**src/rtl/poly_add_ctrl.sv**
```systemverilog
// poly_add_ctrl: sequencer for polynomial addition C[k] = (A[k] + B[k]) mod q.
// It reads coefficient pairs from a dual-read memory, streams them into an
// external two-stage mod_add pipeline, and writes the results back in issue
// order with tracked addresses.
//
// Ports:
//   clk, rst_n          clock (rising edge), asynchronous active-low reset
//   start_i, hold_i     job start (accepted only in IDLE), read-issue pause
//   busy_o, done_o      job in progress, one-cycle completion pulse
//   rd_en_o, rd_addr_o  coefficient read request (same address for A and B)
//   rd_data_a/b_i       coefficient read data, MEM_LAT cycles after rd_en_o
//   add_op1/2_o         operands to mod_add (pass-through of read data)
//   add_valid_o         operand valid to mod_add (rd_en_o delayed MEM_LAT)
//   add_result_i/valid  result stream from mod_add
//   wr_en/addr/data_o   registered result write port
//
// state | meaning
// IDLE  | waiting for start_i; mod_add results are ignored
// RUN   | issuing one read per non-held cycle, addresses 0..N_COEFF-1
// DRAIN | all reads issued; waiting for the remaining results to be written
// DONE  | done_o high for one cycle, then back to IDLE
module poly_add_ctrl #(
    parameter int N_COEFF = 256,
    parameter int ADDR_W  = 8,
    parameter int MEM_LAT = 1,
    parameter int ADD_LAT = 2
) (
    input  logic              clk,
    input  logic              rst_n,
    input  logic              start_i,
    input  logic              hold_i,
    output logic              busy_o,
    output logic              done_o,
    output logic              rd_en_o,
    output logic [ADDR_W-1:0] rd_addr_o,
    input  logic [11:0]       rd_data_a_i,
    input  logic [11:0]       rd_data_b_i,
    output logic [11:0]       add_op1_o,
    output logic [11:0]       add_op2_o,
    output logic              add_valid_o,
    input  logic [11:0]       add_result_i,
    input  logic              add_valid_i,
    output logic              wr_en_o,
    output logic [ADDR_W-1:0] wr_addr_o,
    output logic [11:0]       wr_data_o
);

    // One extra bit so that N_COEFF itself is representable.
    localparam int CNT_W = ADDR_W + 1;
    // Wide enough for every transaction that can sit between a read and its write.
    localparam int IF_W  = $clog2(MEM_LAT + ADD_LAT + 2) + 1;

    localparam logic [CNT_W-1:0] LAST_RD = CNT_W'(N_COEFF - 1);
    localparam logic [CNT_W-1:0] N_CNT   = CNT_W'(N_COEFF);

    typedef enum logic [1:0] {
        IDLE  = 2'd0,
        RUN   = 2'd1,
        DRAIN = 2'd2,
        DONE  = 2'd3
    } state_t;

    state_t             state;
    logic [CNT_W-1:0]   rd_cnt;
    logic [CNT_W-1:0]   wr_cnt;
    logic [IF_W-1:0]    infl_cnt;
    logic [MEM_LAT-1:0] rd_vld_dly;
    logic               accept;

    assign add_op1_o   = rd_data_a_i;
    assign add_op2_o   = rd_data_b_i;
    assign add_valid_o = rd_vld_dly[MEM_LAT-1];

    // Results are only taken while a job is active, so stale pipeline
    // contents left over from an abandoned job never reach memory.
    assign accept = add_valid_i && ((state == RUN) || (state == DRAIN));

    always_ff @(posedge clk or negedge rst_n) begin
        if (!rst_n) begin
            state      <= IDLE;
            rd_cnt     <= '0;
            wr_cnt     <= '0;
            infl_cnt   <= '0;
            rd_vld_dly <= '0;
            busy_o     <= 1'b0;
            done_o     <= 1'b0;
            rd_en_o    <= 1'b0;
            rd_addr_o  <= '0;
            wr_en_o    <= 1'b0;
            wr_addr_o  <= '0;
            wr_data_o  <= '0;
        end else begin
            rd_en_o <= 1'b0;
            wr_en_o <= 1'b0;
            done_o  <= 1'b0;

            rd_vld_dly[0] <= rd_en_o;
            for (int i = 1; i < MEM_LAT; i++) begin
                rd_vld_dly[i] <= rd_vld_dly[i-1];
            end

            if (accept) begin
                wr_en_o   <= 1'b1;
                wr_addr_o <= wr_cnt[ADDR_W-1:0];
                wr_data_o <= add_result_i;
                wr_cnt    <= wr_cnt + CNT_W'(1);
            end

            // Simultaneous issue and retire leaves the count unchanged.
            if (rd_en_o && !accept) begin
                infl_cnt <= infl_cnt + IF_W'(1);
            end else if (!rd_en_o && accept) begin
                infl_cnt <= infl_cnt - IF_W'(1);
            end

            case (state)
                IDLE: begin
                    busy_o <= 1'b0;
                    if (start_i) begin
                        state    <= RUN;
                        rd_cnt   <= '0;
                        wr_cnt   <= '0;
                        infl_cnt <= '0;
                    end
                end
                RUN: begin
                    busy_o <= 1'b1;
                    if (!hold_i) begin
                        rd_en_o   <= 1'b1;
                        rd_addr_o <= rd_cnt[ADDR_W-1:0];
                        rd_cnt    <= rd_cnt + CNT_W'(1);
                        if (rd_cnt == LAST_RD) begin
                            state <= DRAIN;
                        end
                    end
                end
                DRAIN: begin
                    if ((wr_cnt == N_CNT) && (infl_cnt == '0)) begin
                        busy_o <= 1'b0;
                        done_o <= 1'b1;
                        state  <= DONE;
                    end else begin
                        busy_o <= 1'b1;
                    end
                end
                DONE: begin
                    busy_o <= 1'b0;
                    state  <= IDLE;
                end
                default: begin
                    busy_o <= 1'b0;
                    state  <= IDLE;
                end
            endcase
        end
    end

endmodule

```
**config.mk**
```make
export PLATFORM = asap7
export DESIGN_NAME = poly_add_ctrl
export DESIGN_NICKNAME = d
export VERILOG_FILES = /design/src/rtl/poly_add_ctrl.sv
export SDC_FILE = /design/constraint.sdc
export NUM_CORES = 1
export LEC_CHECK = 0
export BUFFER_PORTS_ARGS = -buffer_cell BUFx2_ASAP7_75t_R
export CAP_MARGIN = 20
export CORE_ASPECT_RATIO = 1.1
export CORE_MARGIN = 1
export CORE_UTILIZATION = 40
export CORNER = BC
export CTS_CLUSTER_DIAMETER = 8
export DETAILED_ROUTE_END_ITERATION = 6
export PLACE_DENSITY = 0.7
export SYNTH_ARGS = -nofsm -noshare
export SYNTH_HDL_FRONTEND = slang
export SYNTH_SLANG_ARGS = --single-unit
```
**constraint.sdc**
```tcl
# times in ps, capacitances in fF
create_clock -name clk -period 215 [get_ports clk]
set_input_delay 21.5 -clock clk [delete_from_list [all_inputs] [get_ports clk]]
set_output_delay 21.5 -clock clk [all_outputs]
set_load 2 [all_outputs]
```
==> results of run 1 <==
==> cell usage in the layout, fill, tap and decap left out, types with 2 or more instances in the layout <==
cell,count
INVx3,4
OA211x2,2
AND3x1,25
OR3x1,23
AO21x1,19
AO31x2,3
BUFx8,2
NOR3x1,3
AND3x2,2
OR4x1,5
BUFx3,14
DFFASRHQNx1,57
BUFx2,61
OA21x2,22
OR5x1,2
AND4x1,7
INVx1,56
NOR2x1,2
BUFx12,2
TIEHIx1,57
AND2x2,5
OR2x2,3
NAND2x1,11
XNOR2x2,3
AND5x1,2
OAI21x1,8
AOI21x1,7
BUFx4,9
==> power by group <==
part           total [uW]  switching [uW]  internal, uW  leakage (uW)
clock                 359             149           210       0.00161
sequential            567            96.8           470       0.00647
combinational         462             217           245        0.0176
==> worst reg2reg max path, stage by stage, from the launching register on <==
cell	delay (ps)
DFFASRHQNx1	61
XOR2x1	29
NAND2x1	15
INVx1	33
XNOR2x2	28
AND2x2	14
==> routing by layer <==
layer | wire length [um] | GRT usage, % | vias up
M1 | - | - | 1165
M2 | 303 | 14.32 | 1627
M3 | 370 | 12.82 | 161
M4 | 78 | 2.364 | 52
M5 | 21 | 1.957 | 12
M6 | 1 | 0.2752 | 0
M7 | 0 | 0 | -
==> registers in the layout, indices dropped and copies added, names as in the netlist <==
signal       cells
rd_en_o          1
busy_o           1
wr_data_o       12
infl_cnt         4
state            2
add_valid_o      1
done_o           1
wr_cnt           9
rd_addr_o        8
rd_cnt           9
wr_en_o          1
wr_addr_o        8
==> final cells by class <==
class	instances	area, sq um
clock inverter	3	0.2333
fill	541	54.00
tap	80	2.333
sequential	57	21.61
inverter	58	2.595
timing repair buffer	75	5.672
clock buffer	13	1.735
multi-input combinational	162	16.64
tie	57	2.493
==> cells by family after synthesis <==
group	after synthesis	synth area share (%)
buffers and inverters	97	12.96
and+or+nand+nor	93	19.99
AOI/OAI and AO/OA	64	15.94
DFF	57	49.12
xor gates and xnor gates	5	1.889
other	1	0.09944
==> worst max path at each step <==
| stage | startpoint | to | slack, ps | cells after the start |
|---|---|---|---|---|
| floorplan | state[0]$_DFFE_PN0P_ | wr_cnt[7]$_DFF_PN0_ | 36 | 5 |
| global placement | state[1]$_DFFE_PN0P_ | infl_cnt[0]$_DFF_PN0_ | 28 | 5 |
| detailed placement | state[1]$_DFFE_PN0P_ | infl_cnt[0]$_DFF_PN0_ | 25 | 5 |
| CTS | state[1]$_DFFE_PN0P_ | infl_cnt[0]$_DFF_PN0_ | 23 | 5 |
| global route | state[1]$_DFFE_PN0P_ | infl_cnt[0]$_DFF_PN0_ | 16 | 5 |
| finish | state[1]$_DFFE_PN0P_ | infl_cnt[0]$_DFF_PN0_ | 22 | 5 |
==> per-stage QoR <==
step / total power, uW / util [%] / worst slack [ps]
after floorplan: 951.2 / - / 35.64
after global placement: 1027 / 47.02 / 27.61
after detailed placement: 1034 / 47.02 / 24.73
after CTS: 1396 / 49.67 / 22.54
after global routing: 1438 / 49.67 / 16.45
final: 1388 / 49.67 / 22.01
==> metrics.yaml, run 1 <==
synth:
  yosys.area.top_type: "DFFASRHQNx1"
  yosysWarnings: 1
  ys_top_cells_by_count: "DFFASRHQNx1 (57), INVx1 (56), BUFx2 (33), AND3x1 (25), OR3x1 (23)"
  avgSynthCellArea_sq_um: 0.1388
  ys_seq_elements: 57
  synth-seq-area-share_pct: 49.12
  yosysMostFrequentCell: "DFFASRHQNx1"
  synth-main-ff-cell: "DFFASRHQNx1"
  synth_cell_type_count: 34
  ys_async_sr_fraction_pct: 100.0
  syn_area_sq_um: 43.99
  synth_top_cell_area_share_pct: 49.12
  synthTopCellsByArea: "DFFASRHQNx1 (49%), INVx1 (5.6%), BUFx2 (5.5%)"
  netlist_instances: 317
clock_network:
  clkTransAtPathRegs_ps: 15
  ctsResizeCount: 0
  clock_latency_ps: 45
  cts-root-buf: "BUFx4"
  cts_setup_buffers: 0
  cts_buffers: 9
  htree_levels: 3
  cts_buffer_depth: 2
  hold_buffers: 12
  clock_sinks: 57
  cts_tree: "done"
critical_path:
  worst_ep_arrival_time_ps: 225
  timing.rr.start: "state[1]$_DFFE_PN0P_"
  worstPathCellList: "XOR2x1 -> NAND2x1 -> INVx1 -> XNOR2x2 -> AND2x2"
  crit_required_ps: 247
  cp_slowest_cell: "DFFASRHQNx1"
  path_class: "reg -> reg"
  worst_setup_path_start_kind: "flop"
  r2r_slack_ps: 22
  slowest_delay_ps: 61
  worstPathBufferInverterCount: 1
  path_delay_family: "flip-flops"
  critPathMaxFanout: 13
  r2r-end: "infl_cnt[0]$_DFF_PN0_"
  rr_worst_depth: 5
  endpoint_kind: "flop"
timing:
  post-route-period-util_pct: 89.76
  clock_skew_ps: 3.040
  rsz0062_at_grt: "no"
  slew_headroom_pct: 66.81
  fin_crit_ps: 193.0
  fmaxAchievable_mhz: 5182
  tns_ps: 0
  final_max_slew_viol_count: 0
  fin_hold_ws_ps: 2.377
  worstMarginPinSlew_ps: 106.2
  finalSetupViolCount: 0
  finalHoldViolCount: 0
drt:
  drt-pass1-iter-count: 3
  drt-total-wl_um: 775
  dr.first_iter.drc_count: 79
  routed_via_density: 5.974
  wl_per_cell_um: 1.535
  drc: 0
  antenna_left: 0
  vias: 3017
floorplanning:
  initial_core_util_pct: 40.99
  row_count: 40
  io_pins: 98
  die-width_um: 12.00
  dieArea_sq_um: 156.0
  core_area_sq_um: 107.3
  die_h_um: 13.00
power_and_ir_drop:
  ir_drop_mv: 8.665
  p_per_area_nw_per_um2: 26050
  leakage_uw: 0.02563
final_layout:
  fin_cells: 505
  nets: 461
  layout-drive-gt1-share_pct: 32.00
  areaGrowthSynthToFinish_pct: 21.18
  antenna_cells: 0
  final_area_sq_um: 53.30
grt:
  grt_overflow: 0
  track_usage_pct: 6.447
  grt_pass1_wl_um: 1316
  grt_pass1_vias: 2879
  grt_max_degree: 33
place:
  dp_hpwl_um: 582.4
  dpl_cell_area_sq_um: 50.46
  dp_cells: 477
  gp_congestion: 0.5588
  io_buffers: 49
hold_path:
  min-delay-start: "hold_i"
  hold_class: "in -> reg"
  whs_path_depth: 3
  min_to: "state[1]$_DFFE_PN0P_"
run_status:
  status: "finished, final reports clean"
job:
  max_cap_viol_count: 0
(Power assumes the default switching activity.)
==> run 2, diff against run 1 <==
- GPL_TIMING_DRIVEN: unset -> 0
==> run 2 against run 1 <==
  * Hold slack better by 0.22 ps
  * Combinational power rose by 8.7%
  * Non-clock buffer count grew 49
  * Global-route usage is 0.50 points higher
  * Sequential power fell by 2%
  * Clock skew shrank 0.52 ps
  * First-iteration DRC count grew 7.6%
  * Register-to-register slack about the same
  * Design area increased by 7.2%
  * Routed wire length rose by 11%
  * Sequential share of layout area is 2.7 points lower
  * Largest power group unchanged
  * Highest routed layer is now M5
==> metrics.yaml, run 2 (same netlist as run 1, synthesis figures left out) <==
run_status:
  status: "finished, final reports clean"  # unchanged
critical_path:
  slowest_delay_ps: 60  # was 61 ps
  crit_end: "wr_cnt[8]$_DFF_PN0_"  # was infl_cnt[0]$_DFF_PN0_
  endpoint_kind: "flop"  # unchanged
  critPathMaxFanout: 10  # was 13
  crit_start: "state[0]$_DFFE_PN0P_"  # was state[1]$_DFFE_PN0P_
  path_delay_family: "buffers and inverters"  # was flip-flops
  r2r_slack_ps: 21  # was 22 ps
  rr_worst_depth: 4  # was 5
  crit_required_ps: 246  # was 247 ps
  cp_slowest_cell: "DFFASRHQNx1"  # unchanged
  timing.rr.start: "state[0]$_DFFE_PN0P_"  # was state[1]$_DFFE_PN0P_
  worstPathCellList: "BUFx3 -> NAND3x1 -> BUFx2 -> AND3x2"  # was XOR2x1 -> NAND2x1 -> INVx1 -> XNOR2x2 -> AND2x2
  critical_path_depth: 4  # was 5
  worst_setup_path_start_kind: "flop"  # unchanged
  worst_ep_arrival_time_ps: 225  # about the same
  r2r-end: "wr_cnt[8]$_DFF_PN0_"  # was infl_cnt[0]$_DFF_PN0_
  path_class: "reg -> reg"  # unchanged
  worstPathBufferInverterCount: 2  # was 1
final_layout:
  antenna_cells: 0  # unchanged
  areaGrowthSynthToFinish_pct: 29.93  # was 21.18%
  final_common_cell: "BUFx2"  # unchanged
  nets: 510  # was 461
  largest_reg_flops: 12  # unchanged
  nFillCells: 589  # was 541
  final_area_sq_um: 57.15  # was 53.30 sq um
  layout-drive-gt1-share_pct: 39.03  # was 32.00%
  reg_top3: "wr_data_o x12, rd_cnt x9, wr_cnt x9"  # unchanged
  layout_common_cells: "BUFx2 (118), DFFASRHQNx1 (57), TIEHIx1 (57)"  # was BUFx2 (61), DFFASRHQNx1 (57), TIEHIx1 (57)
  largest_register: "wr_data_o"  # unchanged
place:
  gp_congestion: 0.5531  # was 0.5588
  dp_hpwl_um: 642.2  # was 582.4 um
  dpl_worst_slack_ps: 25.07  # was 24.73 ps
  dpl_cell_area_sq_um: 54.09  # was 50.46 sq um
  io_buffers: 73  # was 49
grt:
  grt_overflow: 0  # unchanged
  track_usage_pct: 6.950  # was 6.447%
  grt_pass1_wl_um: 1427  # was 1316 um
  grt_pass1_vias: 3187  # was 2879
  grt_max_degree: 58  # was 33
floorplanning:
  core_area_sq_um: 107.3  # unchanged
  die_h_um: 13.00  # unchanged
  row_count: 40  # unchanged
  die-width_um: 12.00  # unchanged
  dieArea_sq_um: 156.0  # unchanged
  io_pins: 98  # unchanged
  initial_core_util_pct: 40.99  # unchanged
timing:
  worstMarginPinSlew_ps: 177.9  # was 106.2 ps
  fin_hold_ws_ps: 2.598  # was 2.377 ps
  finalSetupViolCount: 0  # unchanged
  rsz0062_at_grt: "no"  # unchanged
  clock_skew_ps: 2.519  # was 3.040 ps
  slew_headroom_pct: 44.42  # was 66.81%
  fmaxAchievable_mhz: 5152  # was 5182 MHz
  tns_ps: 0  # unchanged
  post-route-period-util_pct: 90.29  # was 89.76%
  fin_crit_ps: 194.1  # was 193.0 ps
  final_max_slew_viol_count: 0  # unchanged
  setup_ws_ps: 20.89  # was 22.01 ps
  finalHoldViolCount: 0  # unchanged
hold_path:
  min-delay-start: "hold_i"  # unchanged
  hold_class: "in -> reg"  # unchanged
clock_network:
  hold_buffers: 12  # unchanged
  clock_sinks: 57  # unchanged
  cts_buffer_depth: 2  # unchanged
  clkTransAtPathRegs_ps: 15  # about the same
  ctsResizeCount: 0  # unchanged
  htree_levels: 3  # unchanged
  cts_buffers: 9  # unchanged
  cts_setup_buffers: 0  # unchanged
  clock_latency_ps: 45  # about the same
  cts_tree: "done"  # unchanged
  cts-root-buf: "BUFx4"  # unchanged
power_and_ir_drop:
  leakage_uw: 0.02808  # was 0.02563 uW
  ir_drop_mv: 7.263  # was 8.665 mV
  p_per_area_nw_per_um2: 25570  # was 26050 nW/um^2
drt:
  dr.first_iter.drc_count: 85  # was 79
  wl_per_cell_um: 1.560  # was 1.535 um
  drt-total-wl_um: 864  # was 775 um
  drt-pass1-iter-count: 3  # unchanged
  vias: 3294  # was 3017
  routed_via_density: 5.946  # was 5.974
  drc: 0  # unchanged
  antenna_left: 0  # unchanged
job:
  max_cap_viol_count: 0  # unchanged
==> run 2: worst min path at each step <==
stage / depth (start not counted) / to
finish: 3 / state[1]$_DFFE_PN0P_
global route: 3 / state[1]$_DFFE_PN0P_
CTS: 3 / state[1]$_DFFE_PN0P_
detailed placement: 1 / rd_addr_o[0]$_DFFE_PN0P_
global placement: 1 / rd_addr_o[0]$_DFFE_PN0P_
floorplan: 0 / add_valid_o$_DFF_PN0_
==> run 2: layout make-up <==
type	instances	area, sq um	share of cell area (%)
inverter	58	2.595	4.541
sequential	57	21.61	37.81
tap	80	2.333	4.082
timing repair buffer	85	6.197	10.84
tie	57	2.493	4.362
buffer	39	3.106	5.434
multi-input combinational	162	16.64	29.11
clock buffer	14	2.027	3.546
clock inverter	2	0.1604	0.2806
==> run 2: through the flow <==
step,cells,total power [uW],utilization (%)
2_1_floorplan,373,951.2,-
3_3_place_gp,526,1055,50.41
3_5_place_dp,526,1063,50.41
4_1_cts,554,1468,53.26
5_1_grt,554,1511,53.26
6_report,554,1461,53.26
==> run 2: layer usage <==
layer	track usage, %	routed length (um)	share of wire (%)
M3	13.67	411	48
M4	2.565	89	10
M6	0	0	0
M5	3.189	53	6.1
M7	0	0	0
M2	14.82	309	36
==> run 2: tightest hold or removal path, cell delays in order <==
cell and delay, ps:
BUFx2 14, OR5x1 17, OAI22x1 6
==> run 2: power breakdown <==
part | switching, uW | internal (uW)
registers | 87.3 | 470
clock network | 152 | 250
logic | 238 | 264
total | 477 | 984
==> run 3, diff against run 2 <==
- CORE_UTILIZATION: 40 -> 50
- HOLD_SLACK_MARGIN: unset -> 3.0
- PLACE_DENSITY: 0.7 -> 0.83
- SKIP_LAST_GASP: unset -> 1
==> run 3 against run 2 <==
  * Critical path depth unchanged
  * First-iteration DRC count down 1.2%
  * Via count up 2.5%
  * Critical endpoint unchanged
  * Total power down 6.3%
  * Register-to-register slack worse by 3 ps
  * Global-route usage up 1.5 points
==> metrics.yaml, run 3 (same netlist as run 1, synthesis figures left out) <==
grt:
  grt_max_degree: 58  # unchanged
  grt_overflow: 0  # unchanged
  grt_pass1_vias: 3230  # was 3187
  grt_pass1_wl_um: 1428  # was 1427 um
  track_usage_pct: 8.447  # was 6.950%
timing:
  fin_hold_ws_ps: 9.426  # was 2.598 ps
  final_max_slew_viol_count: 0  # unchanged
  slew_headroom_pct: 40.15  # was 44.42%
  post-route-period-util_pct: 91.50  # was 90.29%
  setup_ws_ps: 18.28  # was 20.89 ps
  clock_skew_ps: 3.976  # was 2.519 ps
  finalHoldViolCount: 0  # unchanged
  worstMarginPinSlew_ps: 191.5  # was 177.9 ps
  rsz0062_at_grt: "no"  # unchanged
  fin_crit_ps: 196.7  # was 194.1 ps
  fmaxAchievable_mhz: 5083  # was 5152 MHz
  tns_ps: 0  # unchanged
  finalSetupViolCount: 0  # unchanged
critical_path:
  crit_start: "state[0]$_DFFE_PN0P_"  # unchanged
  crit_required_ps: 244  # was 246 ps
  r2r-end: "wr_cnt[8]$_DFF_PN0_"  # unchanged
  worst_setup_path_start_kind: "flop"  # unchanged
  timing.rr.start: "state[0]$_DFFE_PN0P_"  # unchanged
  rr_worst_depth: 4  # unchanged
  crit_end: "wr_cnt[8]$_DFF_PN0_"  # unchanged
  r2r_slack_ps: 18  # was 21 ps
  worst_ep_arrival_time_ps: 226  # was 225 ps
  endpoint_kind: "flop"  # unchanged
  path_class: "reg -> reg"  # unchanged
  critPathMaxFanout: 10  # unchanged
floorplanning:
  dieArea_sq_um: 129.5  # was 156.0 sq um
  core_area_sq_um: 86.61  # was 107.3 sq um
  row_count: 36  # was 40
  die_h_um: 11.84  # was 13.00 um
  die-width_um: 10.94  # was 12.00 um
  io_pins: 98  # unchanged
  initial_core_util_pct: 50.79  # was 40.99%
clock_network:
  cts_buffers: 9  # unchanged
  ctsResizeCount: 0  # unchanged
  cts_buffer_depth: 2  # unchanged
  cts_setup_buffers: 0  # unchanged
  cts_tree: "done"  # unchanged
  clkTransAtPathRegs_ps: 20  # was 15 ps
  cts-root-buf: "BUFx2"  # was BUFx4
  htree_levels: 3  # unchanged
  clock_sinks: 57  # unchanged
  clock_latency_ps: 44  # was 45 ps
power_and_ir_drop:
  share_comb_of_total_power_pct: 36.8  # was 34.4%
  p_int_uw: 900.5  # was 984.2 uW
  power_uw: 1370  # was 1461 uW
  ir_drop_mv: 5.717  # was 7.263 mV
  p_clk_share_pct: 22.5  # was 27.5%
  p_per_area_nw_per_um2: 24240  # was 25570 nW/um^2
  leakage_uw: 0.02755  # was 0.02808 uW
  power_switching_uw: 469.0  # was 477.1 uW
  swShare_pct: 34.25  # was 32.65%
  seqPwrFrac_pct: 40.8  # was 38.2%
final_layout:
  antenna_cells: 0  # unchanged
  final_common_cell: "BUFx2"  # unchanged
  nets: 512  # was 510
  layout-drive-gt1-share_pct: 39.16  # was 39.03%
  fin_cells: 547  # was 554
  layout_common_cells: "BUFx2 (130), DFFASRHQNx1 (57), TIEHIx1 (57)"  # was BUFx2 (118), DFFASRHQNx1 (57), TIEHIx1 (57)
  largest_reg_flops: 12  # unchanged
  areaGrowthSynthToFinish_pct: 28.44  # was 29.93%
  reg_top3: "wr_data_o x12, rd_cnt x9, wr_cnt x9"  # unchanged
  largest_register: "wr_data_o"  # unchanged
place:
  gp_congestion: 0.5639  # was 0.5531
  dp_cells: 518  # was 526
  dpl_worst_slack_ps: 24.53  # was 25.07 ps
  dp_hpwl_um: 650.9  # was 642.2 um
  io_buffers: 73  # unchanged
drt:
  antenna_left: 0  # unchanged
  wl_per_cell_um: 1.598  # was 1.560 um
  drt-pass1-iter-count: 3  # unchanged
  drc: 0  # unchanged
  vias: 3376  # was 3294
  drt-total-wl_um: 874  # was 864 um
  routed_via_density: 6.172  # was 5.946
  dr.first_iter.drc_count: 84  # was 85
job:
  max_cap_viol_count: 0  # unchanged
run_status:
  status: "finished, final reports clean"  # unchanged
hold_path:
  hold_class: "in -> reg"  # unchanged
run 3: cell types whose count changed in the layout (fill, tap and decap cells not counted):
cell	change
BUFx12	-2
BUFx2	+12
BUFx4	-9
BUFx8	+1
INVx4	-1
run 3: critical path, cell delays in order, from the launching register on:
cell         delay, ps
DFFASRHQNx1         62
XNOR2x1             36
OR4x2               47
OAI21x1             13
AND3x2              22
run 3: worst min path at each step:
stage | from | to | slack, ps | depth (start not counted)
after global routing | add_result_i[11] | wr_data_o[11]$_DFFE_PN0P_ | 7 | 4
after floorplan | rst_n | add_valid_o$_DFF_PN0_ | 5 | 0
after CTS | add_result_i[5] | wr_data_o[5]$_DFFE_PN0P_ | 5 | 3
final | add_result_i[11] | wr_data_o[11]$_DFFE_PN0P_ | 9 | 4
after detailed placement | rd_addr_o[0]$_DFFE_PN0P_ | rd_addr_o[0]$_DFFE_PN0P_ | 40 | 1
after global placement | rd_addr_o[0]$_DFFE_PN0P_ | rd_addr_o[0]$_DFFE_PN0P_ | 39 | 1
run 3: per-stage QoR:
step                      instance area, sq um  util [%]
after floorplan                          46.44         -
after global placement                   53.86     62.19
after detailed placement                 53.86     62.19
after CTS                                56.42     65.15
after global routing                     56.50     65.24
final                                    56.50     65.24
run 3: repair_timing:
item / CTS / global route
hold buffers: 13 / 1
endpoints found under the hold margin: 12 / 1
endpoints found under the setup margin: 0 / 0
run 3: power groups by stage:
| stage | combinational, uW | clock [uW] | sequential, uW |
|---|---|---|---|
| after detailed placement | 497 | 0 | 567 |
| after CTS | 505 | 310 | 557 |
| after global placement | 490 | 0 | 564 |
| after floorplan | 396 | 0 | 555 |
| after global routing | 528 | 323 | 565 |
| final | 504 | 308 | 558 |
run 3: layout make-up:
class / count / area, sq um
plain buffers: 39 / 3.106
clock buffers: 14 / 1.545
clock inverters: 1 / 0.07290
fillers: 472 / 30.11
inverters: 58 / 2.595
multi-input cells: 162 / 16.64
flip-flops and latches: 57 / 21.61
well taps: 72 / 2.100
tie cells: 57 / 2.493
repair buffers: 87 / 6.342
run 3: per-layer routing:
layer / wire length [um] / global-route usage [%]
M7: 0 / 0
M6: 0 / 0
M5: 56 / 3.733
M4: 83 / 2.949
M3: 432 / 17.31
M2: 302 / 17.58
